**config.mk**
```make
export PLATFORM = ihp-sg13g2
export DESIGN_NAME = fix_conn_mgr
export DESIGN_NICKNAME = d
export VERILOG_FILES = /design/src/rtl/fix_conn_mgr.sv
export SDC_FILE = /design/constraint.sdc
export NUM_CORES = 1
export LEC_CHECK = 0
export ABC_AREA = 0
export BUFFER_PORTS_ARGS = -buffer_cell sg13g2_buf_4
export CORE_AREA = 30 30 96 99
export DETAILED_ROUTE_END_ITERATION = 10
export DIE_AREA = 0 0 126 129
export PLACE_DENSITY = 0.81
export REMOVE_ABC_BUFFERS = 1
export SLEW_MARGIN = 20
export SYNTH_ARGS = -nofsm -noshare
export SYNTH_HDL_FRONTEND = slang
export SYNTH_SLANG_ARGS = --single-unit
```
**constraint.sdc**
```tcl
create_clock -name clk -period 1.9 [get_ports clk]
set_clock_uncertainty 0.2 [all_clocks]
set_input_delay 0.38 -clock clk [delete_from_list [all_inputs] [get_ports clk]]
set_output_delay 0.38 -clock clk [all_outputs]
set_load 0.05 [all_outputs]
```
**src/rtl/fix_conn_mgr.sv**
```systemverilog
// fix_conn_mgr: connection manager between the application API and the
// TOE/FIFO interface. Accepts connect/disconnect requests, issues one-cycle
// connect/disconnect commands, tracks TOE acknowledgements per host and
// abandons unanswered connection attempts after TIMEOUT_CYCLES WAIT cycles.
//
// Optional feature macro: FIX_CONN_RETRY_EN -- when defined, an expired
// attempt is reissued up to MAX_RETRY times before timeout_o is pulsed.
//
// Ports:
//   clk                    clock, rising edge
//   rst                    asynchronous active-low reset
//   connect_i/connect_to_host_i        application connect request + host
//   disconnect_i/disconnect_host_i     application disconnect request + host
//   connected_i/connected_host_addr_i  TOE acknowledgement + host
//   connect_req_o/connect_addr_o       one-cycle connect command + host (held)
//   disconnect_o/disconnect_host_num_o one-cycle disconnect command + host (held)
//   host_connected_o       per-host connected bitmap
//   busy_o                 high whenever the manager is not idle
//   timeout_o/timeout_host_o           one-cycle abandon pulse + host (held)
module fix_conn_mgr #(
  parameter int unsigned NUM_HOSTS      = 4,
  parameter int unsigned HOST_W         = $clog2(NUM_HOSTS),
  parameter int unsigned TIMEOUT_CYCLES = 1024,
  parameter int unsigned TIMEOUT_W      = $clog2(TIMEOUT_CYCLES),
  parameter int          MAX_RETRY      = 2
) (
  input  logic                 clk,
  input  logic                 rst,
  input  logic                 connect_i,
  input  logic [HOST_W-1:0]    connect_to_host_i,
  input  logic                 disconnect_i,
  input  logic [HOST_W-1:0]    disconnect_host_i,
  input  logic                 connected_i,
  input  logic [HOST_W-1:0]    connected_host_addr_i,
  output logic                 connect_req_o,
  output logic [HOST_W-1:0]    connect_addr_o,
  output logic                 disconnect_o,
  output logic [HOST_W-1:0]    disconnect_host_num_o,
  output logic [NUM_HOSTS-1:0] host_connected_o,
  output logic                 busy_o,
  output logic                 timeout_o,
  output logic [HOST_W-1:0]    timeout_host_o
);

  typedef enum logic [1:0] {IDLE, REQ, WAIT, DISC} state_e;

  localparam logic [TIMEOUT_W-1:0] CNT_LAST = TIMEOUT_W'(TIMEOUT_CYCLES - 1);

  // Reject parameter sets the datapath cannot represent.
  if (NUM_HOSTS < 2 || TIMEOUT_CYCLES < 2 || MAX_RETRY < 0 ||
      HOST_W < $clog2(NUM_HOSTS) || TIMEOUT_W < $clog2(TIMEOUT_CYCLES)) begin : g_param_check
    $error("fix_conn_mgr: illegal parameter set");
  end

  state_e                 state_q, state_d;
  logic [HOST_W-1:0]      target_q, target_d;
  logic [TIMEOUT_W-1:0]   cnt_q, cnt_d;
  logic [NUM_HOSTS-1:0]   host_conn_q, host_conn_d;
  logic                   conn_req_q, conn_req_d;
  logic [HOST_W-1:0]      conn_addr_q, conn_addr_d;
  logic                   disc_q, disc_d;
  logic [HOST_W-1:0]      disc_host_q, disc_host_d;
  logic                   busy_q, busy_d;
  logic                   timeout_q, timeout_d;
  logic [HOST_W-1:0]      timeout_host_q, timeout_host_d;

`ifdef FIX_CONN_RETRY_EN
  localparam int unsigned RETRY_W = (MAX_RETRY < 1) ? 1 : $clog2(MAX_RETRY + 1);
  localparam logic [RETRY_W-1:0] RETRY_MAX = RETRY_W'(MAX_RETRY);
  logic [RETRY_W-1:0] retry_q, retry_d;
`endif

  // Next-state and registered-output logic.
  always_comb begin
    state_d        = state_q;
    target_d       = target_q;
    cnt_d          = cnt_q;
    host_conn_d    = host_conn_q;
    conn_req_d     = 1'b0;
    conn_addr_d    = conn_addr_q;
    disc_d         = 1'b0;
    disc_host_d    = disc_host_q;
    timeout_d      = 1'b0;
    timeout_host_d = timeout_host_q;
`ifdef FIX_CONN_RETRY_EN
    retry_d        = retry_q;
`endif

    case (state_q)
      IDLE: begin
        // Disconnect has priority; requests for a host already in the
        // requested state are dropped.
        if (disconnect_i && host_conn_q[disconnect_host_i]) begin
          state_d                        = DISC;
          host_conn_d[disconnect_host_i] = 1'b0;
          disc_d                         = 1'b1;
          disc_host_d                    = disconnect_host_i;
        end else if (connect_i && !host_conn_q[connect_to_host_i]) begin
          state_d     = REQ;
          target_d    = connect_to_host_i;
          conn_req_d  = 1'b1;
          conn_addr_d = connect_to_host_i;
        end
      end

      REQ: begin
        state_d = WAIT;
        cnt_d   = '0;
      end

      WAIT: begin
        // Saturating counter; a matching acknowledgement beats expiry.
        if (cnt_q != CNT_LAST) cnt_d = cnt_q + TIMEOUT_W'(1);
        if (connected_i && (connected_host_addr_i == target_q)) begin
          host_conn_d[target_q] = 1'b1;
          state_d               = IDLE;
`ifdef FIX_CONN_RETRY_EN
          retry_d               = '0;
`endif
        end else if (cnt_q == CNT_LAST) begin
`ifdef FIX_CONN_RETRY_EN
          if (retry_q < RETRY_MAX) begin
            retry_d     = retry_q + RETRY_W'(1);
            state_d     = REQ;
            conn_req_d  = 1'b1;
            conn_addr_d = target_q;
          end else begin
            retry_d        = '0;
            state_d        = IDLE;
            timeout_d      = 1'b1;
            timeout_host_d = target_q;
          end
`else
          state_d        = IDLE;
          timeout_d      = 1'b1;
          timeout_host_d = target_q;
`endif
        end
      end

      DISC: state_d = IDLE;

      default: state_d = IDLE;
    endcase

    busy_d = (state_d != IDLE);
  end

  // State and output registers.
  always_ff @(posedge clk or negedge rst) begin
    if (!rst) begin
      state_q        <= IDLE;
      target_q       <= '0;
      cnt_q          <= '0;
      host_conn_q    <= '0;
      conn_req_q     <= 1'b0;
      conn_addr_q    <= '0;
      disc_q         <= 1'b0;
      disc_host_q    <= '0;
      busy_q         <= 1'b0;
      timeout_q      <= 1'b0;
      timeout_host_q <= '0;
`ifdef FIX_CONN_RETRY_EN
      retry_q        <= '0;
`endif
    end else begin
      state_q        <= state_d;
      target_q       <= target_d;
      cnt_q          <= cnt_d;
      host_conn_q    <= host_conn_d;
      conn_req_q     <= conn_req_d;
      conn_addr_q    <= conn_addr_d;
      disc_q         <= disc_d;
      disc_host_q    <= disc_host_d;
      busy_q         <= busy_d;
      timeout_q      <= timeout_d;
      timeout_host_q <= timeout_host_d;
`ifdef FIX_CONN_RETRY_EN
      retry_q        <= retry_d;
`endif
    end
  end

  assign connect_req_o         = conn_req_q;
  assign connect_addr_o        = conn_addr_q;
  assign disconnect_o          = disc_q;
  assign disconnect_host_num_o = disc_host_q;
  assign host_connected_o      = host_conn_q;
  assign busy_o                = busy_q;
  assign timeout_o             = timeout_q;
  assign timeout_host_o        = timeout_host_q;

endmodule

```
# Word level (Yosys, flattened, before mapping)

Cells that the tools add are included.

Add/sub/neg operators: 1
$lt $le $gt $ge: 5
Equal/unequal tests: 9
Multiplexer cells: 26
Bitwise gates (word level): 5
Reductions and logical operators: 15

Operators by type and width:

| kind                                                                                 | count |
|---|---|
| 10-bit case mux with 2 select lines                                                  | 1 |
| 1-bit two-way mux                                                                    | 12 |
| 10-bit by 1-bit adder with 10-bit output (second input constant)                     | 1 |
| 10-bit equality test (second input constant)                                         | 1 |
| 10-bit two-way mux                                                                   | 1 |
| 10-bit != test (second input constant)                                               | 1 |
| 2-bit by 3-bit < comparator with 1-bit output (second input constant)                | 3 |
| 3-bit AND reduction                                                                  | 3 |
| 2-bit two-way mux                                                                    | 4 |
| 4-bit two-way mux                                                                    | 2 |
| 2-bit case mux with 4 select lines                                                   | 1 |
| 4-bit case mux with 2 select lines                                                   | 1 |
| 2-bit != test (second input constant)                                                | 3 |
| 2-bit nonzero test                                                                   | 3 |
| 1-bit logical AND                                                                    | 5 |
| 4-bit bitwise AND                                                                    | 1 |
| 1-bit binary-select mux with 2-bit select                                            | 2 |
| 1-bit demux with 2-bit select                                                        | 2 |
| 2-bit equality test (second input constant)                                          | 2 |
| 2-bit by 1-bit greater-or-equal comparator with 1-bit output (second input constant) | 2 |
| 4-bit NOT                                                                            | 1 |
| 4-bit bitwise OR                                                                     | 1 |
| 2-bit AND reduction                                                                  | 2 |
| 2-bit by 1-bit equality test with 1-bit output (second input constant)               | 1 |
| 4 further kinds                                                                      | 5 |

Register bits: 26
Bits of input ports: 11
Output and inout bits: 14
Logic and storage cells: 71

# Logic depth before layout (Yosys ltp)

Gate-level depths: netlist of run 1.

Word-level depth: 8
Mapped depth: 5
Depth with buffers taken out: 4

# Worst setup path before layout of run 1

No wires, ideal clock.

Kind: input port to flip-flop
From: in disconnect_host_i[0]
To: reg conn_addr_q[1] (netlist: connect_addr_o[1])
Library setup time: 0.122 ns
Arrival: 0.953 ns
Required time: 1.578 ns
Path slack: 0.625 ns
Stages on the path: 4
Path buffers: 0
Cell sequence: mux2_1 a221oi_1 o21ai_1 mux2_1

Cells in the longest elaborated chain, start to end: 5

RTL lines:

| what                                      | RTL line | text |
|---|---|---|
| start: declaration                        | 32       | `input logic [HOST_W-1:0] disconnect_host_i,` |
| 1-bit binary-select mux with 2-bit select | 93       | `if (disconnect_i && host_conn_q[disconnect_host_i]) begin` |
| 1-bit two-way mux (not written as such)   | 93       |  |
| 1-bit logical AND                         | 93       |  |
| 1-bit NOT (no source line)                | -        |  |
| 3-bit AND reduction (no source line)      | -        |  |
| end signal: assignment                    | 172      | `conn_addr_q <= conn_addr_d;` |
| end: declaration                          | 60       | `logic [HOST_W-1:0] conn_addr_q, conn_addr_d;` |

No other way between the ends. The select of a mux whose other input is x is not followed.
A chain may end at the register's enable or synchronous reset.

# Worst setup path after layout of run 1

From: reg cnt_q[3]
To: reg timeout_host_q[0] (netlist: timeout_host_o[0])

Cells in the longest elaborated chain, start to end: 2

RTL lines:

| what                                 | RTL line | text |
|---|---|---|
| start: declaration                   | 57       | `logic [TIMEOUT_W-1:0] cnt_q, cnt_d;` |
| start signal: assignment             | 169      | `cnt_q <= cnt_d;` |
| 10-bit equality test                 | 120      | `end else if (cnt_q == CNT_LAST) begin` |
| 3-bit AND reduction (no source line) | -        |  |
| end signal: assignment               | 177      | `timeout_host_q <= timeout_host_d;` |
| end: declaration                     | 65       | `logic [HOST_W-1:0] timeout_host_q, timeout_host_d;` |

No other way between the ends.

==> results by group, run 1 <==
Synth
  – Ys Warns: 1
  – Seq cells post-synth: 26
  – Post-synth top area cell: dfrbpq_1
  – Synth top area cells: dfrbpq_1 51%, mux2_1 5.8%, o21ai_1 4.7%, nand2_1 4.4%, a21oi_1 3.6%
  – Netlist cell types: 25
  – Cells after Synth: 147
  – Sequential fraction of the synthesis area: 0.5106
  – Yosys top cell area share: 0.5106
  – Syn Std Cell Area: 0.002495 mm2
  – Mean Syn Cell Area: 16.97 um2

Final layout
  – Fin nets: 192
  – Register area: 0.001274 mm2
  – Synth-to-layout area growth: 16.51%
  – Ant. Diodes: 0
  – Most frequent cells in the layout: 26 x dfrbpq_1, 24 x buf_4, 15 x nand2_1
  – Share of cells above drive strength 1: 0.1713
  – Commonest non-fill, non-tap cell in the layout: dfrbpq_1
  – Area of the multi-input gates: between 0.001 and 0.0015 mm2
  – Final core occ: 0.6496
  – # fillers: roughly 230

Worst hold path
  – Min-delay worst type: reg -> reg
  – Hold Path Sink: disconnect_host_num_o[1]
  – Worst hold start: disconnect_host_num_o[1]
  – Hold path cells: 2

STA
  – Worst Tran Pin Value: 0.2470 ns
  – Tmin final: 1.339 ns
  – Final setup TNS: 0 ns
  – RSZ-0062 raised after global routing: false
  – Rel. slew slack: 0.9015
  – WHS: 0.1121 ns
  – Setup WS post-layout: 0.5611 ns
  – Slew Limit Fails: 0
  – Final Setup Violations: 0
  – Final hold violation count: 0
  – Final worst-path cycle share: 0.7047
  – Achievable Freq: 0.7469 GHz
  – Max-fanout violation count: 0

Detailed routing
  – Post-route DRC violation count: 0
  – Via/cell ratio: 6.569
  – Routed WL: 4.641 mm
  – Vias: 1189
  – Iteration-0 DRC Markers: 80
  – Total iterations of the first detailed-routing run: 4
  – Avg WL per Cell: 25.64 um
  – Antenna-violating nets left: 0

Global routing
  – First-pass GRT wire length: around 7.5 mm
  – Total grt overflow: 0
  – Gr usage total: 0.04212
  – Vias in the first global route: about 1200
  – Largest net degree at the start of global routing: 9
  – Initial antenna violation count: 0

Setup path
  – Worst reg-to-reg path cell count: 4
  – CP startpoint kind: register
  – R2R Path End: timeout_host_o[0]
  – Maximum fanout along the worst path: 7
  – Crit path kind: reg -> reg
  – Worst R2R Start: cnt_q[3]
  – Worst Setup End Kind: register
  – Reg2reg setup slack: 0.56 ns
  – Arr. time, crit path: 1.23 ns
  – Critical Path RT: 1.79 ns

Power
  – Max VDD drop: 5.726 mV
  – P_leak: 114.0 nW
  – Pwr dens: roughly 620 mW/mm2
  – Total Power: ~1.8 mW

Placed design
  – GPL Wtd Cong: 0.5045
  – Port bufs: 24
  – Post-DP HPWL: 3.798 mm
  – Pre-CTS setup slack: 0.4731 ns

Floorplanning
  – Initial Util: 0.5576
  – Tap Cells: 0
  – Top-Level Pins: 25
  – Die area: 0.01625 mm2
  – CORE AREA: about 0.0045 mm2
  – Die H: 129 um
  – Row cnt: 18
  – Die width: approximately 130 um

Job
  – Max-Cap Viols: 0

Clock tree
  – Setup bufs post-CTS: 0
  – Post_cts resized: 0
  – Clock transition at path regs: 0.07 ns
  – CTS buffer count: 5
  – CTS Hold Bufs: 0
  – Worst skew pair latency: between 0.2 and 0.25 ns
  – H-Tree Depth: 2
  – CTS tree: built
  – Clock buffer depth: 2
  – CTS Sinks: 26
  – Clock Root Buffer: buf_2

Outcome
  – Status: finished, final reports clean
## worst max-delay path, cell delays in order, from the launching register on
cell and delay, ns:
dfrbpq_1 0.26, nand3_1 0.20, nor3_2 0.18, nand4_1 0.22, mux2_1 0.17
## per-stage QoR
step	instance area, um2	instances
floorplan	2459	144
global placement	2850	174
detailed placement	2850	174
CTS	2907	181
global route	2907	181
finish	2907	181
## worst max-delay path by stage
| stage | from | end | slack, ns | cells after the start |
|---|---|---|---|---|
| final | cnt_q[3] | timeout_host_o[0] | 0.56 | 4 |
| after global routing | state_q[1] | cnt_q[3] | 0.43 | 5 |
| after CTS | cnt_q[3] | timeout_host_o[1] | 0.55 | 4 |
| after detailed placement | disconnect_host_i[0] | connect_addr_o[1] | 0.47 | 5 |
| after global placement | disconnect_host_i[0] | connect_addr_o[1] | 0.49 | 5 |
| after floorplan | disconnect_host_i[0] | connect_addr_o[1] | 0.62 | 4 |
## cells in the mapped netlist, drive strengths merged
cell    count
nor3        7
dfrbpq     26
o21ai      13
nor2        7
nand3       9
inv        11
buf         3
xnor2       2
nand3b      3
and2        5
nor2b       3
nand2      15
a21oi      10
or2         1
a22oi       3
and3        3
nand4       4
and4        5
a221oi      5
mux2        8
nand2b      2
or4         2
## area by class of cell
| cell class | count | share of cell area |
|---|---|---|
| Sequential cell | 26 | 0.4382 |
| Multi-Input combinational cell | 107 | 0.3870 |
| Timing Repair Buffer | 30 | 0.1348 |
| Inverter | 11 | 0.02060 |
| Clock buffer | 5 | 0.01561 |
| Clock inverter | 2 | 0.003745 |
## flip-flops by register name, summed over array words and instances, names as in the netlist, 2 cells and up
name,cells
disconnect_host_num_o,2
connect_addr_o,2
cnt_q,10
timeout_host_o,2
state_q,2
host_connected_o,4
## cells by family after synthesis
kind of cell,Yosys count,synth area share
AOI/OAI and AO/OA,31,0.1258
muxes,8,0.05818
xor gates and xnor gates,2,0.01164
DFF,26,0.5106
and+or+nand+nor,66,0.2553
buffers and inverters,14,0.03855
## power breakdown
group | total, mW | switching (mW) | internal [mW]
registers | 1.03 | 0.0943 | 0.933
clock network | 0.161 | 0.105 | 0.0559
logic | 0.610 | 0.380 | 0.229
## per-layer routing
metal	global-route usage	vias to the layer above	wire [um]
Metal3	0.06021	28	1870
Metal4	0	0	138
Metal5	0	-	0
Metal2	0.1153	541	2633
Metal1	-	620	-
Note: power is estimated with default switching activity, not from simulation.
==> run 2, diff against run 1 <==
CORE_AREA = 30 30 102 105   (was 30 30 96 99)
DIE_AREA = 0 0 132 135   (was 0 0 126 129)
PLACE_DENSITY = 0.72   (was 0.81)
clock period = 1.1 ns   (was 1.9 ns; I/O delays follow)
==> run 2 against run 1 <==
The flow now finishes with violations (negative setup slack); count of clock-buffer cells in the layout unchanged; via count up 23%; die area up 9.6%; global-route usage up 0.24 points; clock power up 130%; non-clock buffer count up 72; sequential share of layout area down 8.2 points; combinational power up 150%; cell count up 40%; utilization up 5.6 points; flip-flop and latch count unchanged; power up 100%; largest cell class unchanged.
==> results by group, run 2 (same netlist as run 1, synthesis figures left out) <==
Final layout
  – Final core occ: 0.7061 (was 0.6496)
  – Commonest non-fill, non-tap cell in the layout: buf_1 (was dfrbpq_1)
  – Register area: 0.001294 mm2 (was 0.001274 mm2)
  – Area of the multi-input gates: 0.001198 mm2 (was 0.001125 mm2)
  – Max FFs per register: 10 (unchanged)
  – Largest reg by FF count: cnt_q (unchanged)
  – # fillers: 229 (was 228)
  – Share of cells above drive strength 1: 0.2964 (was 0.1713)
  – Final cell count without fillers: 253 (was 181)
  – Synth-to-layout area growth: 45.38% (was 16.51%)
  – Fin nets: 264 (was 192)
  – Ant. Diodes: 0 (unchanged)
  – Most frequent cells in the layout: 62 x buf_1, 27 x buf_4, 15 x dfrbpq_1 (was 26 x dfrbpq_1, 24 x buf_4, 15 x nand2_1)

Detailed routing
  – Total iterations of the first detailed-routing run: 4 (unchanged)
  – Vias: 1463 (was 1189)
  – Avg WL per Cell: 23.19 um (was 25.64 um)
  – Wl on Metal2: 3.019 mm (was 2.633 mm)
  – Via/cell ratio: 5.783 (was 6.569)
  – Metal4 routed WL: 381 um (was 138 um)
  – Post-route DRC violation count: 0 (unchanged)
  – Iteration-0 DRC Markers: 85 (was 80)
  – Metal3 wire len: 2.466 mm (was 1.870 mm)
  – Antenna-violating nets left: 0 (unchanged)
  – Routed WL: 5.867 mm (was 4.641 mm)

Job
  – Max-Cap Viols: 0 (unchanged)

Global routing
  – Gr usage total: 0.04456 (was 0.04212)
  – Largest net degree at the start of global routing: 9 (unchanged)
  – First-pass GRT wire length: 8.985 mm (was 7.459 mm)
  – Total grt overflow: 0 (unchanged)
  – Initial antenna violation count: 0 (unchanged)
  – Vias in the first global route: 1458 (was 1178)

Power
  – Internal power: 2.493 mW (was 1.218 mW)
  – Total Power: 3.640 mW (was 1.798 mW)
  – P_sw: 1.147 mW (was 0.5802 mW)
  – Max VDD drop: 8.860 mV (was 5.726 mV)
  – Clock Power Share: 0.101 (was 0.090)
  – Gate power share: 0.416 (was 0.339)
  – Sw frac: 0.3150 (was 0.3226)
  – Pwr dens: 1003 mW/mm2 (was 618.7 mW/mm2)
  – Reg power frac: 0.482 (was 0.571)
  – P_leak: 123.4 nW (was 114.0 nW)

Worst hold path
  – Min-delay worst type: in -> async (was reg -> reg)

Floorplanning
  – Top-Level Pins: 25 (unchanged)
  – Initial Util: 0.4857 (was 0.5576)
  – Die area: 0.01782 mm2 (was 0.01625 mm2)
  – Tap Cells: 0 (unchanged)
  – Die width: 132 um (was 126 um)
  – CORE AREA: 0.005137 mm2 (was 0.004474 mm2)
  – Row cnt: 19 (was 18)
  – Die H: 135 um (was 129 um)

STA
  – Max-fanout violation count: 0 (unchanged)
  – Setup WS post-layout: -0.07626 ns (was 0.5611 ns)
  – Final Setup Violations: 17 (was 0)
  – Slew Limit Fails: 0 (unchanged)
  – WHS: 0.03168 ns (was 0.1121 ns)
  – Worst Tran Pin Value: 0.2125 ns (was 0.2470 ns)
  – Final worst-path cycle share: 1.069 (was 0.7047)
  – Final setup TNS: -0.5021 ns (was 0 ns)
  – Final hold violation count: 0 (unchanged)
  – Achievable Freq: 0.8502 GHz (was 0.7469 GHz)
  – Rel. slew slack: 0.9152 (was 0.9015)
  – RSZ-0062 raised after global routing: true (was false)
  – Tmin final: 1.176 ns (was 1.339 ns)

Outcome
  – Status: finished, violations left (was finished, final reports clean)
  – Violated checks: negative setup slack

Clock tree
  – CTS Sinks: 26 (unchanged)
  – Clock transition at path regs: 0.05 ns (was 0.07 ns)
  – H-Tree Depth: 2 (unchanged)
  – Clock buffer depth: 2 (unchanged)
  – CTS tree: built (unchanged)
  – CTS buffer count: 5 (unchanged)
  – Worst skew pair latency: 0.20 ns (was 0.21 ns)
  – Clock Root Buffer: buf_4 (was buf_2)
  – CTS Hold Bufs: 0 (unchanged)

Setup path
  – Crit path launch: cnt_q[5] (was cnt_q[3])
  – Reg2reg setup slack: -0.08 ns (was 0.56 ns)
  – CP startpoint kind: register (unchanged)
  – Maximum fanout along the worst path: 4 (was 7)
  – R2R Path End: cnt_q[8] (was timeout_host_o[0])
  – Worst R2R Start: cnt_q[5] (was cnt_q[3])
  – Crit path kind: reg -> reg (unchanged)
  – Worst Setup End Kind: register (unchanged)
  – Arr. time, crit path: 1.06 ns (was 1.23 ns)
  – Worst reg-to-reg path cell count: 7 (was 4)
  – Critical Path RT: 0.99 ns (was 1.79 ns)

Placed design
  – Post-DP HPWL: 4.425 mm (was 3.798 mm)
  – GPL Wtd Cong: 0.5032 (was 0.5045)
  – Port bufs: 24 (unchanged)
  – Post-placement cell count: 227 (was 174)
==> run 2: worst max path at each step <==
stage                                     end  slack (ns)
after floorplan           host_connected_o[1]       -0.16
after global placement      connect_addr_o[1]       -0.16
after detailed placement    connect_addr_o[0]       -0.21
after CTS                            cnt_q[0]       -0.08
after global routing                 cnt_q[0]       -0.13
final                                cnt_q[8]       -0.08
==> run 2: area by class of cell <==
| cell class | count | area share |
|---|---|---|
| clock buffer | 5 | 0.02001 |
| clock inverter | 2 | 0.003001 |
| inverter | 11 | 0.01701 |
| multi-input combinational | 107 | 0.3302 |
| sequential | 26 | 0.3567 |
| timing repair buffer | 102 | 0.2731 |
==> run 2: metrics by stage <==
step	cell area (um2)	setup WS, ns
after floorplan	2459	-0.1558
after global placement	3241	-0.1599
after detailed placement	3241	-0.2058
after CTS	3476	-0.07523
after global routing	3627	-0.1327
final	3627	-0.07626
==> run 2: per-layer routing <==
| metal | track usage | vias up | share of wire |
|---|---|---|---|
| Metal5 | 0 | - | 0 |
| Metal4 | 0 | 0 | 0.065 |
| Metal3 | 0.06878 | 46 | 0.42 |
| Metal2 | 0.1154 | 650 | 0.51 |
| Metal1 | - | 767 | - |
==> run 2: repair_timing <==
item,4_1_cts,5_1_grt
endpoints found under the setup margin,25,25
setup buffers,12,10
gates resized for setup,17,25
pin swaps,21,21
==> run 2: power groups by stage <==
stage | Combinational (mW) | Clock [mW] | Sequential, mW
after floorplan | 0.435 | 0 | 2.01
after global placement | 1.26 | 0 | 1.74
after detailed placement | 1.31 | 0 | 1.74
after CTS | 1.39 | 0.371 | 1.74
after global routing | 1.64 | 0.402 | 1.78
final | 1.51 | 0.369 | 1.76
==> run 2: critical path, stage by stage, from the launching register on <==
cell	delay [ns]
dfrbpq_2	0.20
nand3_1	0.09
buf_4	0.10
buf_2	0.08
nor3_2	0.09
buf_2	0.12
and4_1	0.15
nor3_2	0.03
==> run 3, diff against run 2 <==
CORE_AREA = 30 30 96 99   (was 30 30 102 105)
DIE_AREA = 0 0 126 129   (was 0 0 132 135)
PLACE_DENSITY = 0.81   (was 0.72)
clock period = 1.4 ns   (was 1.1 ns; I/O delays follow)
==> run 3 against run 2 <==
The run now ends clean; sequential power fell by 21%; sequential share of layout area rose by 7.4 points; worst hold slack improved by 0.0057 ns; die area fell by 8.8%; count of clock-buffer cells in the layout did not move; global-route usage fell by 0.067 points; cell count fell by 26%; cell area fell by 18%; via count fell by 14%; fmax fell by 14%; largest cell class unchanged; critical path type unchanged; non-clock buffer count fell by 65.
==> results by group, run 3 (same netlist as run 1, synthesis figures left out) <==
Outcome
  – Status: finished, final reports clean (was finished, violations left)

Clock tree
  – CTS tree: built (unchanged)
  – CTS Sinks: 26 (unchanged)
  – Post_cts resized: 0 (was 17)
  – Clock Root Buffer: buf_2 (was buf_4)
  – Clock transition at path regs: 0.08 ns (was 0.05 ns)
  – Worst skew pair latency: 0.21 ns (was 0.20 ns)
  – CTS buffer count: 5 (unchanged)
  – Clock buffer depth: 2 (unchanged)
  – H-Tree Depth: 2 (unchanged)

Global routing
  – Total grt overflow: 0 (unchanged)
  – Vias in the first global route: 1184 (was 1458)
  – First-pass GRT wire length: 7.646 mm (was 8.985 mm)
  – Gr usage total: 0.04389 (was 0.04456)
  – Largest net degree at the start of global routing: 9 (unchanged)
  – Initial antenna violation count: 0 (unchanged)

Final layout
  – Register area: 0.001274 mm2 (was 0.001294 mm2)
  – Largest reg by FF count: cnt_q (unchanged)
  – Most frequent cells in the layout: 26 x dfrbpq_1, 24 x buf_4, 15 x nand2_1 (was 62 x buf_1, 27 x buf_4, 15 x dfrbpq_1)
  – Share of cells above drive strength 1: 0.1649 (was 0.2964)
  – Fin nets: 199 (was 264)
  – Max FFs per register: 10 (unchanged)
  – Synth-to-layout area growth: 18.55% (was 45.38%)
  – Commonest non-fill, non-tap cell in the layout: dfrbpq_1 (was buf_1)
  – # fillers: 230 (was 229)
  – Area of the multi-input gates: 0.001125 mm2 (was 0.001198 mm2)
  – Ant. Diodes: 0 (unchanged)

Detailed routing
  – Metal4 routed WL: 202 um (was 381 um)
  – Wl on Metal2: 2.997 mm (was 3.019 mm)
  – Antenna-violating nets left: 0 (unchanged)
  – Via/cell ratio: 6.713 (was 5.783)
  – Vias: 1262 (was 1463)
  – Total iterations of the first detailed-routing run: 4 (unchanged)
  – Post-route DRC violation count: 0 (unchanged)
  – Routed WL: 5.145 mm (was 5.867 mm)
  – Highest Signal Layer: Metal4 (unchanged)
  – Iteration-0 DRC Markers: 105 (was 85)
  – Avg WL per Cell: 27.37 um (was 23.19 um)
  – Metal3 wire len: 1.945 mm (was 2.466 mm)

STA
  – Tmin final: 1.363 ns (was 1.176 ns)
  – Final worst-path cycle share: 0.9736 (was 1.069)
  – Rel. slew slack: 0.8999 (was 0.9152)
  – Slew Limit Fails: 0 (unchanged)
  – Achievable Freq: 0.7336 GHz (was 0.8502 GHz)
  – Max-fanout violation count: 0 (unchanged)
  – Final setup TNS: 0 ns (was -0.5021 ns)
  – WHS: 0.03741 ns (was 0.03168 ns)
  – Final hold violation count: 0 (unchanged)
  – Worst Tran Pin Value: 0.2510 ns (was 0.2125 ns)
  – Final Setup Violations: 0 (was 17)

Placed design
  – GPL Wtd Cong: 0.5054 (was 0.5032)
  – Port bufs: 24 (unchanged)
  – Post-DP HPWL: 4.111 mm (was 4.425 mm)

Power
  – Max VDD drop: 6.900 mV (was 8.860 mV)
  – Pwr dens: 837.6 mW/mm2 (was 1003 mW/mm2)
  – P_leak: 109.2 nW (was 123.4 nW)

Floorplanning
  – Initial Util: 0.5576 (was 0.4857)
  – Die area: 0.01625 mm2 (was 0.01782 mm2)
  – Top-Level Pins: 25 (unchanged)
  – CORE AREA: 0.004474 mm2 (was 0.005137 mm2)
  – Die width: 126 um (was 132 um)
  – Die H: 129 um (was 135 um)
  – Tap Cells: 0 (unchanged)
  – Row cnt: 18 (was 19)

Setup path
  – Crit path kind: reg -> reg (unchanged)
  – Arr. time, crit path: 1.23 ns (was 1.06 ns)
  – Worst Setup End Kind: register (unchanged)
  – CP startpoint kind: register (unchanged)
  – Maximum fanout along the worst path: 7 (was 4)
  – Critical Path RT: 1.27 ns (was 0.99 ns)

Worst hold path
  – Min-delay worst type: in -> reg (was in -> async)

Job
  – Max-Cap Viols: 0 (unchanged)
==> run 3: cell count changes in the layout (fill, tap and decap cells not counted), sizes merged <==
cell | previous run | this run
buf | 107 | 42
==> run 3: area by class of cell <==
cell class	count	area share
multi-input cells	107	0.3804
inverters	11	0.02025
flip-flops and latches	26	0.4307
repair buffers	37	0.1497
clock buffers	5	0.01534
clock inverters	2	0.003681
==> run 3: path summary, 6_finish.rpt <==
kind / from / to / cells after the start / slack [ns]
min in group asynchronous: rst / cnt_q[5] / 1 / 0.05
setup / recovery: cnt_q[3] / cnt_q[0] / 4 / 0.04
max in group asynchronous: rst / timeout_o / 2 / 0.66
setup reg to reg: cnt_q[3] / cnt_q[0] / 4 / 0.04
hold / removal: disconnect_host_i[1] / disconnect_host_num_o[1] / 3 / 0.04
hold reg to reg: cnt_q[8] / cnt_q[8] / 2 / 0.13
==> run 3: timing repair <==
| action | 4_1_cts | 5_1_grt |
|---|---|---|
| endpoints found under the hold margin | 0 | 0 |
| setup buffers | 0 | 1 |
| setup endpoints to repair | 0 | 1 |
| hold buffers | 0 | 0 |
==> run 3: layer usage <==
metal   GRT usage  up-vias
Metal2     0.1215      582
Metal5          0        -
Metal1          -      637
Metal4          0        0
Metal3    0.06174       43
==> run 3: worst max-delay path, cell delays in order, from the launching register on <==
cell	delay, ns
dfrbpq_1	0.27
nand3_1	0.23
or4_1	0.26
and2_1	0.12
a221oi_1	0.16
==> run 3: through the flow <==
| step | instances | area (um2) | util | worst slack, ns | power, mW |
|---|---|---|---|---|---|
| floorplan | 144 | 2459 | - | 0.1442 | 1.920 |
| global placement | 180 | 2894 | 0.6468 | 0.08680 | 2.233 |
| detailed placement | 180 | 2894 | 0.6468 | 0.06006 | 2.272 |
| CTS | 187 | 2950 | 0.6594 | 0.08685 | 2.485 |
| global route | 188 | 2957 | 0.6610 | -0.03486 | 2.590 |
| finish | 188 | 2957 | 0.6610 | 0.03690 | 2.477 |
==> run 3: power by group <==
part / switching (mW) / total, mW / internal, mW
logic: 0.537 / 0.863 / 0.326
registers: 0.123 / 1.39 / 1.26
clock network: 0.151 / 0.227 / 0.0762
